### src/rtl/srv1_bp_pkg.sv
// srv1_bp_pkg: shared types for the branch predictor controller
package srv1_bp_pkg;
    typedef enum logic {BPC_RUN, BPC_RECOVER} bpc_state_t;
    // One in-flight branch; room to add PC/target fields later.
    typedef struct packed {
        logic pred;
    } bp_entry_t;
endpackage

### src/rtl/bp_fifo.sv
// bp_fifo: in-order queue of in-flight predicted branches
// Ports: clk, sync_rst (sync, active-high); push/push_data, pop, clear (wins over push);
//        head = oldest entry; full, empty, count = occupancy.
module bp_fifo
    import srv1_bp_pkg::*;
#(
    parameter int DEPTH = 4
) (
    input  logic                     clk,
    input  logic                     sync_rst,
    input  logic                     push,
    input  bp_entry_t                push_data,
    input  logic                     pop,
    input  logic                     clear,
    output bp_entry_t                head,
    output logic                     full,
    output logic                     empty,
    output logic [$clog2(DEPTH):0]   count
);
    localparam int AW = $clog2(DEPTH);
    bp_entry_t mem_q [DEPTH];
    logic [AW-1:0] wr_q, wr_d, rd_q, rd_d;
    logic [AW:0]   cnt_q, cnt_d;
    assign head  = mem_q[rd_q];
    assign full  = cnt_q == (AW+1)'(DEPTH);
    assign empty = cnt_q == '0;
    assign count = cnt_q;
    // Pointers wrap naturally because DEPTH is a power of two.
    always_comb begin
        wr_d  = clear ? '0 : wr_q + AW'(push);
        rd_d  = clear ? '0 : rd_q + AW'(pop);
        cnt_d = clear ? '0 : cnt_q + (AW+1)'(push) - (AW+1)'(pop);
    end
    always_ff @(posedge clk) begin
        if (sync_rst) begin
            wr_q  <= '0;
            rd_q  <= '0;
            cnt_q <= '0;
        end else begin
            wr_q  <= wr_d;
            rd_q  <= rd_d;
            cnt_q <= cnt_d;
        end
    end
    always_ff @(posedge clk) begin
        if (push && !clear) mem_q[wr_q] <= push_data;
    end
endmodule

### src/rtl/branch_pred_ctrl.sv
// branch_pred_ctrl: sequences the global-history branch predictor
// Ports: clk, sync_rst (sync, active-high), clk_en (0 = hold everything);
//        alloc_valid/alloc_pred/alloc_ready from fetch; resolve_valid/resolve_taken from execute;
//        fb_enable/fb_result to branch_pred; mispredict pulse; inflight occupancy;
//        err_underflow sticky; branch_cnt/mispred_cnt saturating statistics.
module branch_pred_ctrl
    import srv1_bp_pkg::*;
#(
    parameter int DEPTH          = 4,
    parameter int RECOVER_CYCLES = 2,
    parameter int CNTW           = 16
) (
    input  logic                   clk,
    input  logic                   sync_rst,
    input  logic                   clk_en,
    input  logic                   alloc_valid,
    input  logic                   alloc_pred,
    output logic                   alloc_ready,
    input  logic                   resolve_valid,
    input  logic                   resolve_taken,
    output logic                   fb_enable,
    output logic                   fb_result,
    output logic                   mispredict,
    output logic [$clog2(DEPTH):0] inflight,
    output logic                   err_underflow,
    output logic [CNTW-1:0]        branch_cnt,
    output logic [CNTW-1:0]        mispred_cnt
);
    localparam int RW = (RECOVER_CYCLES > 1) ? $clog2(RECOVER_CYCLES) : 1;
    bpc_state_t    state_q, state_d;
    logic [RW-1:0] rcnt_q, rcnt_d;
    logic          fb_enable_q, fb_enable_d, fb_result_q, fb_result_d;
    logic          mispredict_q, mispredict_d, err_q, err_d;
    logic [CNTW-1:0] branch_cnt_q, branch_cnt_d, mispred_cnt_q, mispred_cnt_d;
    logic          full, empty, alloc_fire, resolve_fire, mis;
    bp_entry_t     head, push_entry;
    assign push_entry.pred = alloc_pred;
    assign alloc_ready     = (state_q == BPC_RUN) && !full;
    assign alloc_fire      = clk_en && alloc_valid && alloc_ready;
    assign resolve_fire    = clk_en && resolve_valid && !empty;
    assign mis             = resolve_fire && (head.pred != resolve_taken);
    // A mispredict flushes the whole queue: every queued entry is younger than the head.
    bp_fifo #(.DEPTH(DEPTH)) u_fifo (
        .clk       (clk),
        .sync_rst  (sync_rst),
        .push      (alloc_fire),
        .push_data (push_entry),
        .pop       (resolve_fire),
        .clear     (mis),
        .head      (head),
        .full      (full),
        .empty     (empty),
        .count     (inflight)
    );
    always_comb begin
        fb_enable_d   = clk_en ? resolve_fire : fb_enable_q;
        fb_result_d   = resolve_fire ? resolve_taken : fb_result_q;
        mispredict_d  = clk_en ? mis : mispredict_q;
        err_d         = err_q | (clk_en & resolve_valid & empty);
        branch_cnt_d  = branch_cnt_q + CNTW'(resolve_fire && !(&branch_cnt_q));
        mispred_cnt_d = mispred_cnt_q + CNTW'(mis && !(&mispred_cnt_q));
        state_d       = state_q;
        rcnt_d        = rcnt_q;
        if (clk_en) begin
            if (state_q == BPC_RUN) begin
                if (mis && RECOVER_CYCLES > 0) begin
                    state_d = BPC_RECOVER;
                    rcnt_d  = RW'(RECOVER_CYCLES - 1);
                end
            end else if (rcnt_q == '0) begin
                state_d = BPC_RUN;
            end else begin
                rcnt_d = rcnt_q - RW'(1);
            end
        end
    end
    always_ff @(posedge clk) begin
        if (sync_rst) begin
            state_q       <= BPC_RUN;
            rcnt_q        <= '0;
            fb_enable_q   <= 1'b0;
            fb_result_q   <= 1'b0;
            mispredict_q  <= 1'b0;
            err_q         <= 1'b0;
            branch_cnt_q  <= '0;
            mispred_cnt_q <= '0;
        end else begin
            state_q       <= state_d;
            rcnt_q        <= rcnt_d;
            fb_enable_q   <= fb_enable_d;
            fb_result_q   <= fb_result_d;
            mispredict_q  <= mispredict_d;
            err_q         <= err_d;
            branch_cnt_q  <= branch_cnt_d;
            mispred_cnt_q <= mispred_cnt_d;
        end
    end
    assign fb_enable     = fb_enable_q;
    assign fb_result     = fb_result_q;
    assign mispredict    = mispredict_q;
    assign err_underflow = err_q;
    assign branch_cnt    = branch_cnt_q;
    assign mispred_cnt   = mispred_cnt_q;
endmodule

### config.mk
export PLATFORM = ihp-sg13g2
export DESIGN_NAME = branch_pred_ctrl
export DESIGN_NICKNAME = d
export VERILOG_FILES = /design/src/rtl/srv1_bp_pkg.sv /design/src/rtl/bp_fifo.sv /design/src/rtl/branch_pred_ctrl.sv
export SDC_FILE = /design/constraint.sdc
export NUM_CORES = 1
export LEC_CHECK = 0
export BUFFER_PORTS_ARGS = -buffer_cell sg13g2_buf_2
export CORE_MARGIN = 20
export CORE_UTILIZATION = 55
export CTS_CLUSTER_SIZE = 8
export DETAILED_ROUTE_END_ITERATION = 16
export PLACE_DENSITY_LB_ADDON = 0.05
export SLEW_MARGIN = 10
export SYNTH_ARGS = -nofsm -noshare
export SYNTH_HDL_FRONTEND = slang
export SYNTH_SLANG_ARGS = --single-unit
export TNS_END_PERCENT = 5
### constraint.sdc
create_clock -name clk -period 2.1 [get_ports clk]
set_clock_uncertainty 0.2 [all_clocks]
set_input_delay 0.525 -clock clk [delete_from_list [all_inputs] [get_ports clk]]
set_output_delay 0.525 -clock clk [all_outputs]
set_load 0.05 [all_outputs]
==> results of run 1 <==
## flip-flops by register name, summed over array words and instances (netlist names)
register       count
u_fifo.wr_q        2
fb_result          1
u_fifo.count       3
u_fifo.rd_q        2
u_fifo.mem_q       4
state_q            1
mispred_cnt       16
fb_enable          1
rcnt_q             1
mispredict         1
err_underflow      1
branch_cnt        16
## path summary, 6_finish.rpt
path / startpoint / endpoint / cells after the start
max: u_fifo.count[1]$_SDFF_PP0_ / alloc_ready / 3
min reg2reg: err_underflow$_SDFF_PP0_ / err_underflow$_SDFF_PP0_ / 2
min: err_underflow$_SDFF_PP0_ / err_underflow$_SDFF_PP0_ / 2
max reg2reg: u_fifo.rd_q[1]$_SDFF_PP0_ / mispred_cnt[3]$_SDFF_PP0_ / 6
## worst max-delay path, stage by stage (launching register included)
cell and delay (ns):
dfrbpq_1 0.26, nor2_1 0.06, a21oi_1 0.22, buf_2 0.22
## per-layer routing
metal / up-vias / global-route usage (%)
Metal5: - / 0
Metal3: 34 / 9.772
Metal2: 972 / 17.50
Metal1: 1198 / -
Metal4: 2 / 0
## layout by cell type, fill, tap and decap left out, types with 5 or more instances in the layout
| cell type | count |
|---|---|
| dfrbpq_1 | 49 |
| tiehi | 49 |
| buf_2 | 46 |
| nor2_1 | 37 |
| inv_1 | 21 |
| a21oi_1 | 20 |
| nand2_1 | 17 |
| mux2_1 | 17 |
| nor3_1 | 15 |
| o21ai_1 | 14 |
| buf_1 | 14 |
| nand4_1 | 12 |
| nor2b_1 | 12 |
| nand3_1 | 10 |
| buf_4 | 9 |
| xor2_1 | 7 |
| and2_1 | 6 |
| or3_1 | 6 |
| and4_1 | 5 |
## logic make-up after synthesis
group | Yosys count | synth area share, %
simple gates | 141 | 27.47
flops | 49 | 50.06
compound gates | 39 | 7.870
buf+inv | 25 | 3.859
mux | 19 | 7.264
xor+xnor | 11 | 3.330
other cells | 1 | 0.1513
## metrics by stage
step / setup slack [ns] / total power [mW] / instances / area (sq um) / utilization, %
finish: 0.3779 / 1.806 / 398 / 5723 / 70.69
global route: 0.3207 / 1.866 / 398 / 5723 / 70.69
CTS: 0.3651 / 1.822 / 398 / 5723 / 70.69
detailed placement: 0.2441 / 1.445 / 382 / 5554 / 68.60
global placement: 0.2779 / 1.441 / 382 / 5554 / 68.60
floorplan: 0.3470 / 1.414 / 333 / 5144 / -
## where the power goes
| group | switching [mW] | total (mW) | internal (mW) |
|---|---|---|---|
| registers | 0.0136 | 1.31 | 1.29 |
| clock network | 0.211 | 0.379 | 0.168 |
| logic | 0.0707 | 0.119 | 0.0485 |
| total | 0.295 | 1.81 | 1.51 |
## layout make-up
| cell class | instances | area share, % |
|---|---|---|
| tie cells | 49 | 6.214 |
| flip-flops and latches | 49 | 41.95 |
| clock inverters | 7 | 0.6658 |
| inverters | 14 | 1.332 |
| repair buffers | 60 | 9.068 |
| multi-input cells | 210 | 38.49 |
| clock buffers | 9 | 2.283 |
==> qor.yml, run 1 <==
synth:
  syn-cell-area_sq_mm: 0.004795
  synth-main-ff-cell: "dfrbpq_1"
  synth_seq_area_share_pct: 50.06
  netlist_top_cells_area: "dfrbpq_1 (50%), mux2_1 (6.4%), nor2_1 (5.6%), a21oi_1 (3.8%), nor3_1 (2.8%)"
  netlist_top_cells_count: "dfrbpq_1 (49), nor2_1 (37), a21oi_1 (20), mux2_1 (17), nand2_1 (17)"
  yosys.area.top_type_share_pct: 50.06
  ys_seq_elements: 49
  syn_area_per_cell_sq_um: 16.83
  syn_inst: 285
  synth_most_common_cell: "dfrbpq_1"
  yosysTopAreaCell: "dfrbpq_1"
  ys_warn_count: 1
  synth.distinct_cells: 36
sta:
  drv_fanout: 0
  tns_ns: 0
  fin_crit_sh_pct: 82.01
  slew_headroom_pct: 84.95
  setup-violations-final: 0
  worstMarginPinSlew_ns: 0.3774
  max_freq_ghz: 0.5807
  report.final.slew_viol_count: 0
  hold_ws_ns: 0.1061
  finalHoldViolations: 0
  fin_crit_ns: 1.722
  rsz0062_at_grt: "false"
layout:
  multi_input_area_sq_mm: 0.002203
  fin_nets: 400
  drive_gt1_share_pct: 16.08
  n_antenna_cell: 0
  synthToLayoutAreaGrowth_pct: 19.33
  fillCellCount: 431
  regArea_sq_mm: 0.002400
detailed_routing:
  wl_per_cell_microns: 20.69
  dr_total_vias: 2206
  dr_wl_metal4_microns: 176
  vias_per_cell: 5.543
  routed_wl_mm: 8.234
  drc: 0
  drtIter0Drc: 83
  wl_metal2_mm: 4.496
  wl_metal3_mm: 3.560
  drtAntennaViolNets: 0
  dr.pass1.iters: 4
worst_setup_path:
  worstSetupStartpointType: "flop"
  critical_path_class: "flop to output pin"
  critPathCaptureType: "output pin"
  arrival_ns: 1.00
  crit_fanout: 7
  cp.required_ns: 1.37
  rrSetupSlack_ns: 0.50
cts:
  clk_pin_slew_ns: 0.05
  cts_buffers: 9
  clockBufferDepth: 2
  clock-sinks: 49
  cts_tree: "built"
  clk_root_buffer_cell: "buf_4"
  cts_hold_buf: 0
  htree_levels: 3
  clk_latency_ns: 0.23
  cts.repair.resized: 0
  cts_setup_buffers: 0
global_route:
  grt_pass1_vias: 2202
  grt_start_max_net_pins: 9
  antenna_found_initial: 0
  grt_first_pass_wirelength_mm: 13.06
  grt_overflow_total: 0
  grt_use_total_pct: 6.567
die:
  die_w_microns: 133.4
  initial_utilization_pct: 59.23
  die_area_sq_mm: 0.01779
  die_height_microns: 133.4
  tap_cells: 0
  io_pins: 47
  fp-row-count: 23
  design.core.area_sq_mm: 0.008096
power_and_ir_drop:
  p_leak_nw: 163.3
  vdd_drop_max_v: 0.003274
  powerDensity_mw_per_mm2: 315.5
job:
  cap_violations: 0
worst_hold_path:
  hp-class: "flop to flop"
place:
  dp_hpwl_mm: 6.455
  io_buffers: 46
  routabilityCongestion: 0.4925
status:
  run_status: "completed"
(Power assumes the default switching activity.)
==> run 2: changes to the inputs <==
--- a/config.mk
+++ b/config.mk
@@ -7,7 +7,7 @@
 export LEC_CHECK = 0
 export BUFFER_PORTS_ARGS = -buffer_cell sg13g2_buf_2
 export CORE_MARGIN = 20
-export CORE_UTILIZATION = 55
+export CORE_UTILIZATION = 51
 export CTS_CLUSTER_SIZE = 8
 export DETAILED_ROUTE_END_ITERATION = 16
 export PLACE_DENSITY_LB_ADDON = 0.05
==> constraint.sdc (replaced) <==
create_clock -name clk -period 1.5 [get_ports clk]
set_clock_uncertainty 0.2 [all_clocks]
set_input_delay 0.375 -clock clk [delete_from_list [all_inputs] [get_ports clk]]
set_output_delay 0.375 -clock clk [all_outputs]
set_load 0.05 [all_outputs]
==> qor.yml, run 2 (synthesis gave the netlist of run 1 again) <==
status:
  run_status: "completed"
detailed_routing:
  dr_wl_metal4_microns: 137  # -22%
  drtIter0Drc: 98  # +18%
  dr_total_vias: 2273  # +3.0%
  routed_wl_mm: 8.487  # +3.1%
  drtAntennaViolNets: 0  # unchanged
  wl_metal2_mm: 4.704  # +4.6%
  drc: 0  # unchanged
  wl_per_cell_microns: 19.83  # -4.2%
  dr.pass1.iters: 4  # unchanged
  vias_per_cell: 5.311  # -4.2%
  wl_metal3_mm: 3.645  # +2.4%
power_and_ir_drop:
  powerDensity_mw_per_mm2: 421.9  # +34%
  vdd_drop_max_v: 0.004007  # +22%
  p_leak_nw: 193.0  # +18%
worst_setup_path:
  reg2reg_depth: 6  # unchanged
  cpPeakStageDelay_ns: 0.21  # -0.05 ns
  worstSetupStartpointType: "flop"
  cp.required_ns: 1.42  # +0.05 ns
  timing.rr.start: "u_fifo.rd_q[1]$_SDFF_PP0_"
  cp-startpoint: "u_fifo.rd_q[1]$_SDFF_PP0_"
  arrival_ns: 1.37  # +0.37 ns
  critPathCaptureType: "flop"
  cp_cell_sequence: "mux2_1, mux2_2, nand3_1, buf_4, nor4_2, mux2_1"
  critical_path_class: "flop to flop"
  crit_fanout: 8  # +1
  rrSetupSlack_ns: 0.05  # -0.45 ns
  cp_common_cell: "mux2_1"
  cp_slowest_cell: "dfrbpq_2"
cts:
  htree_levels: 3  # unchanged
  cts_hold_buf: 0  # unchanged
  clockBufferDepth: 2  # unchanged
  clk_pin_slew_ns: 0.05  # about the same
  clock-sinks: 49  # unchanged
  clk_latency_ns: 0.23  # about the same
  cts_tree: "built"
  cts_buffers: 9  # unchanged
  clk_root_buffer_cell: "buf_4"
place:
  dpl_cell_area_sq_mm: 0.005810  # +4.6%
  place_ws_ns: -0.09854  # -0.3426 ns
  io_buffers: 46  # unchanged
  dp_hpwl_mm: 6.670  # +3.3%
  routabilityCongestion: 0.5227  # +6.1%
layout:
  design_area_sq_mm: 0.006029  # +5.4%
  fin_nets: 430  # +7.5%
  drive_gt1_share_pct: 19.16  # +3.1 points
  n_antenna_cell: 0  # unchanged
  mostFrequentLayoutCells: "tiehi (49), buf_2 (49), dfrbpq_1 (44)"
  fillCellCount: 458  # +6.3%
  synthToLayoutAreaGrowth_pct: 25.73
global_route:
  metal4_usage_pct: 0  # unchanged
  use_metal3_pct: 9.871  # +0.099 points
  busiest_layer: "Metal2"
  grt_use_total_pct: 6.289  # -0.28 points
  grt_overflow_total: 0  # unchanged
  grt_start_max_net_pins: 9  # unchanged
  grt_first_pass_wirelength_mm: 13.74  # +5.2%
  grt_pass1_vias: 2281  # +3.6%
  grt_use_metal2_pct: 16.03  # -1.5 points
  antenna_found_initial: 0  # unchanged
sta:
  fin_crit_sh_pct: 96.92
  worstMarginPinSlew_ns: 0.2008  # -0.1766 ns
  finalHoldViolations: 0  # unchanged
  hold_ws_ns: 0.09733  # -0.008810 ns
  report.final.slew_viol_count: 0  # unchanged
  max_freq_ghz: 0.6879
  fin_crit_ns: 1.454
  drv_fanout: 0  # unchanged
  rsz0062_at_grt: "true"
  slew_headroom_pct: 91.99  # +7.0 points
  layout_setup_ws_ns: 0.04620  # -0.3317 ns
  setup-violations-final: 0  # unchanged
die:
  design.core.area_sq_mm: 0.008753  # +8.1%
  fp-row-count: 24  # +4.3%
  die_height_microns: 137.0  # +2.7%
  initial_utilization_pct: 54.79  # -4.4 points
  io_pins: 47  # unchanged
  die_w_microns: 137.0  # +2.7%
  tap_cells: 0  # unchanged
  die_area_sq_mm: 0.01876  # +5.5%
worst_hold_path:
  whs_path_depth: 2  # unchanged
  hp-start: "err_underflow$_SDFF_PP0_"
  hp-class: "flop to flop"
job:
  cap_violations: 0  # unchanged
[run 2: changes by cell type in the layout (fill, tap and decap cells not counted), sizes merged]
| cell | delta |
|---|---|
| buf | +30 |
[run 2: worst paths after layout]
path                                             endpoint
worst max-delay path            mispred_cnt[3]$_SDFF_PP0_
worst min-delay path             err_underflow$_SDFF_PP0_
worst min register to register   err_underflow$_SDFF_PP0_
worst max register to register  mispred_cnt[3]$_SDFF_PP0_
[run 2: cell type report]
class	instances	area [sq um]	share of cell area [%]
multi-input combinational	210	2239	37.14
clock buffer	9	130.6	2.167
inverter	14	76.20	1.264
timing repair buffer	90	780.2	12.94
tie	49	355.6	5.898
sequential	49	2410	39.96
clock inverter	7	38.10	0.6320
[run 2: through the flow]
| step | setup TNS [ns] | std cells | utilization [%] | total power, mW |
|---|---|---|---|---|
| 2_1_floorplan | -0.1194 | 333 | - | 1.982 |
| 4_1_cts | 0 | 426 | 68.51 | 2.564 |
| 3_3_place_gp | -0.3592 | 410 | 66.38 | 2.033 |
| 5_1_grt | -0.01603 | 428 | 68.88 | 2.630 |
| 6_report | 0 | 428 | 68.88 | 2.544 |
| 3_5_place_dp | -0.8664 | 410 | 66.38 | 2.036 |
[run 2: per-layer routing]
metal   vias up  share of wire, %
Metal2      975                55
Metal1     1263                 -
Metal3       35                43
Metal4        0               1.6
Metal5        -                 0
[run 2: worst max-delay path, delay by kind of cell (launching register included)]
| kind | cells | cell delay (ns) |
|---|---|---|
| and+or+nand+nor | 2 | 0.30 |
| DFF | 1 | 0.21 |
| buffers and inverters | 1 | 0.13 |
| muxes | 3 | 0.51 |
[run 2: report_power, final]
part	switching (mW)	internal, mW
logic	0.102	0.0789
clock network	0.296	0.235
registers	0.0181	1.81
total	0.416	2.13
[run 2: timing repair]
item                                    CTS  global route
setup buffers                             0             2
pin swaps                                 1             2
gates resized for setup                   2             6
endpoints found under the setup margin    2            18
==> run 3: changes to the inputs <==
--- a/config.mk
+++ b/config.mk
@@ -8,9 +8,10 @@
 export BUFFER_PORTS_ARGS = -buffer_cell sg13g2_buf_2
 export CORE_MARGIN = 20
 export CORE_UTILIZATION = 51
+export CTS_CLUSTER_DIAMETER = 80
 export CTS_CLUSTER_SIZE = 8
 export DETAILED_ROUTE_END_ITERATION = 16
-export PLACE_DENSITY_LB_ADDON = 0.05
+export PLACE_DENSITY = 0.85
 export SLEW_MARGIN = 10
 export SYNTH_ARGS = -nofsm -noshare
 export SYNTH_HDL_FRONTEND = slang
==> qor.yml, run 3 (synthesis gave the netlist of run 1 again) <==
status:
  run_status: "completed"
sta:
  tns_ns: 0  # unchanged
  fin_crit_ns: 1.459  # +0.005631 ns
  finalHoldViolations: 0  # unchanged
  drv_fanout: 0  # unchanged
  worstMarginPinSlew_ns: 0.2607  # +0.05995 ns
  hold_ws_ns: 0.09997  # +0.002642 ns
  max_freq_ghz: 0.6852  # -0.39%
  slew_headroom_pct: 89.60  # -2.4 points
  setup-violations-final: 0  # unchanged
  fin_crit_sh_pct: 97.30  # +0.38 points
  report.final.slew_viol_count: 0  # unchanged
  rsz0062_at_grt: "true"
global_route:
  grt_use_total_pct: 6.543  # +0.25 points
  antenna_found_initial: 0  # unchanged
  grt_overflow_total: 0  # unchanged
  grt_start_max_net_pins: 9  # unchanged
  grt_pass1_vias: 2311  # +1.3%
  grt_first_pass_wirelength_mm: 14.20  # +3.4%
layout:
  layout_commonest_cell: "buf_2"
  mostFrequentLayoutCells: "buf_2 (50), tiehi (49), dfrbpq_1 (46)"
  drive_gt1_share_pct: 19.01  # -0.14 points
  multi_input_area_sq_mm: 0.002237  # about the same
  fin_nets: 428  # -0.47%
  regArea_sq_mm: 0.002406  # -0.15%
  fillCellCount: 423  # -7.6%
  synthToLayoutAreaGrowth_pct: 25.50
  design_area_sq_mm: 0.006018  # -0.18%
  final_core_util_pct: 68.76  # -0.12 points
  n_antenna_cell: 0  # unchanged
detailed_routing:
  wl_per_cell_microns: 20.71  # +4.4%
  drtIter0Drc: 104  # +6.1%
  drtAntennaViolNets: 0  # unchanged
  wl_metal3_mm: 3.415  # -6.3%
  vias_per_cell: 5.462  # +2.9%
  drc: 0  # unchanged
  dr.pass1.iters: 5  # +1
  routed_wl_mm: 8.822  # +3.9%
  dr_total_vias: 2327  # +2.4%
  dr_wl_metal4_microns: 363  # +160%
  wl_metal2_mm: 5.016  # +6.6%
die:
  tap_cells: 0  # unchanged
  fp-row-count: 24  # unchanged
  initial_utilization_pct: 54.79  # unchanged
  die_w_microns: 137.0  # unchanged
  die_area_sq_mm: 0.01876  # unchanged
  design.core.area_sq_mm: 0.008753  # unchanged
  io_pins: 47  # unchanged
  die_height_microns: 137.0  # unchanged
place:
  dpl_cell_area_sq_mm: 0.005797  # -0.22%
  routabilityCongestion: 0.5093  # -2.6%
  dp_hpwl_mm: 7.024  # +5.3%
  io_buffers: 46  # unchanged
cts:
  htree_levels: 3  # unchanged
  cts_tree: "built"
  clockBufferDepth: 2  # unchanged
  clk_latency_ns: 0.23  # about the same
  cts_buffers: 9  # unchanged
  clock-sinks: 49  # unchanged
  cts_hold_buf: 0  # unchanged
  clk_root_buffer_cell: "buf_4"
  clk_pin_slew_ns: 0.05  # about the same
worst_setup_path:
  rrSetupSlack_ns: 0.04  # about the same
  crit_fanout: 8  # unchanged
  timing.rr.start: "u_fifo.rd_q[1]$_SDFF_PP0_"
  critical_path_class: "flop to flop"
  cp.required_ns: 1.41  # about the same
  crit_end: "mispred_cnt[4]$_SDFF_PP0_"
  reg2reg_to: "mispred_cnt[4]$_SDFF_PP0_"
  cp-startpoint: "u_fifo.rd_q[1]$_SDFF_PP0_"
  reg2reg_depth: 6  # unchanged
  arrival_ns: 1.37  # about the same
  worstSetupStartpointType: "flop"
  critPathCaptureType: "flop"
power_and_ir_drop:
  vdd_drop_max_v: 0.005189  # +30%
  clkPwrFrac_pct: 20.7  # -0.2 points
  power_mw: 2.539  # -0.19%
  seq_power_share_pct: 72.2  # +0.2 points
  powerDensity_mw_per_mm2: 421.9  # about the same
  p_sw_mw: 0.4129  # -0.73%
  p_leak_nw: 198.5  # +2.8%
  swShare_pct: 16.26  # -0.089 points
  pwr-share-comb_pct: 7.1  # about the same
  power.internal_mw: 2.126  # about the same
worst_hold_path:
  hp-class: "flop to flop"
  whs_path_depth: 2  # unchanged
job:
  cap_violations: 0  # unchanged
[run 3: cell count changes in the layout (fill, tap and decap cells not counted), sizes merged]
cell	delta
buf	-2
[run 3: timing repair]
| action | 4_1_cts | 5_1_grt |
|---|---|---|
| setup buffers | 0 | 2 |
| setup endpoints to repair | 0 | 16 |
| resized for setup | 0 | 5 |
[run 3: power groups by stage]
stage / Sequential (mW) / Clock (mW) / Combinational [mW]
2_1_floorplan: 1.87 / 0 / 0.113
6_report: 1.83 / 0.526 / 0.181
3_3_place_gp: 1.86 / 0 / 0.172
4_1_cts: 1.83 / 0.542 / 0.179
3_5_place_dp: 1.86 / 0 / 0.178
5_1_grt: 1.83 / 0.581 / 0.199
[run 3: final cells by class]
type	count	area share, %
multi-input cells	210	37.17
tie cells	49	5.909
inverters	14	1.266
repair buffers	88	12.87
flip-flops and latches	49	39.98
clock inverters	7	0.6331
clock buffers	9	2.171
[run 3: per-stage QoR]
stage / setup WS, ns / instances
after floorplan: -0.02783 / 333
after global placement: -0.04577 / 408
after detailed placement: -0.09925 / 408
after CTS: 0.02111 / 424
after global routing: -0.04071 / 426
final: 0.04056 / 426
[run 3: worst min-delay path by stage]
stage,startpoint,to,slack [ns]
2_1_floorplan,rcnt_q$_SDFFE_PP0P_,rcnt_q$_SDFFE_PP0P_,0.08
6_report,err_underflow$_SDFF_PP0_,err_underflow$_SDFF_PP0_,0.1
5_1_grt,sync_rst,mispred_cnt[9]$_SDFF_PP0_,0.13
3_3_place_gp,err_underflow$_SDFF_PP0_,err_underflow$_SDFF_PP0_,0.08
3_5_place_dp,err_underflow$_SDFF_PP0_,err_underflow$_SDFF_PP0_,0.09
4_1_cts,err_underflow$_SDFF_PP0_,err_underflow$_SDFF_PP0_,0.10
[run 3: critical path, stage by stage, from the launching register on]
cell	delay, ns
dfrbpq_1	0.23
mux2_1	0.18
mux2_2	0.15
nand3_1	0.11
buf_4	0.12
nor3_1	0.16
mux2_1	0.20
[run 3: routing by layer]
metal	global-route usage, %	vias to the layer above	share of wire (%)
Metal5	0	-	0.31
Metal4	0	3	4.1
Metal3	9.280	69	39
Metal2	17.99	991	57
Metal1	-	1264	-
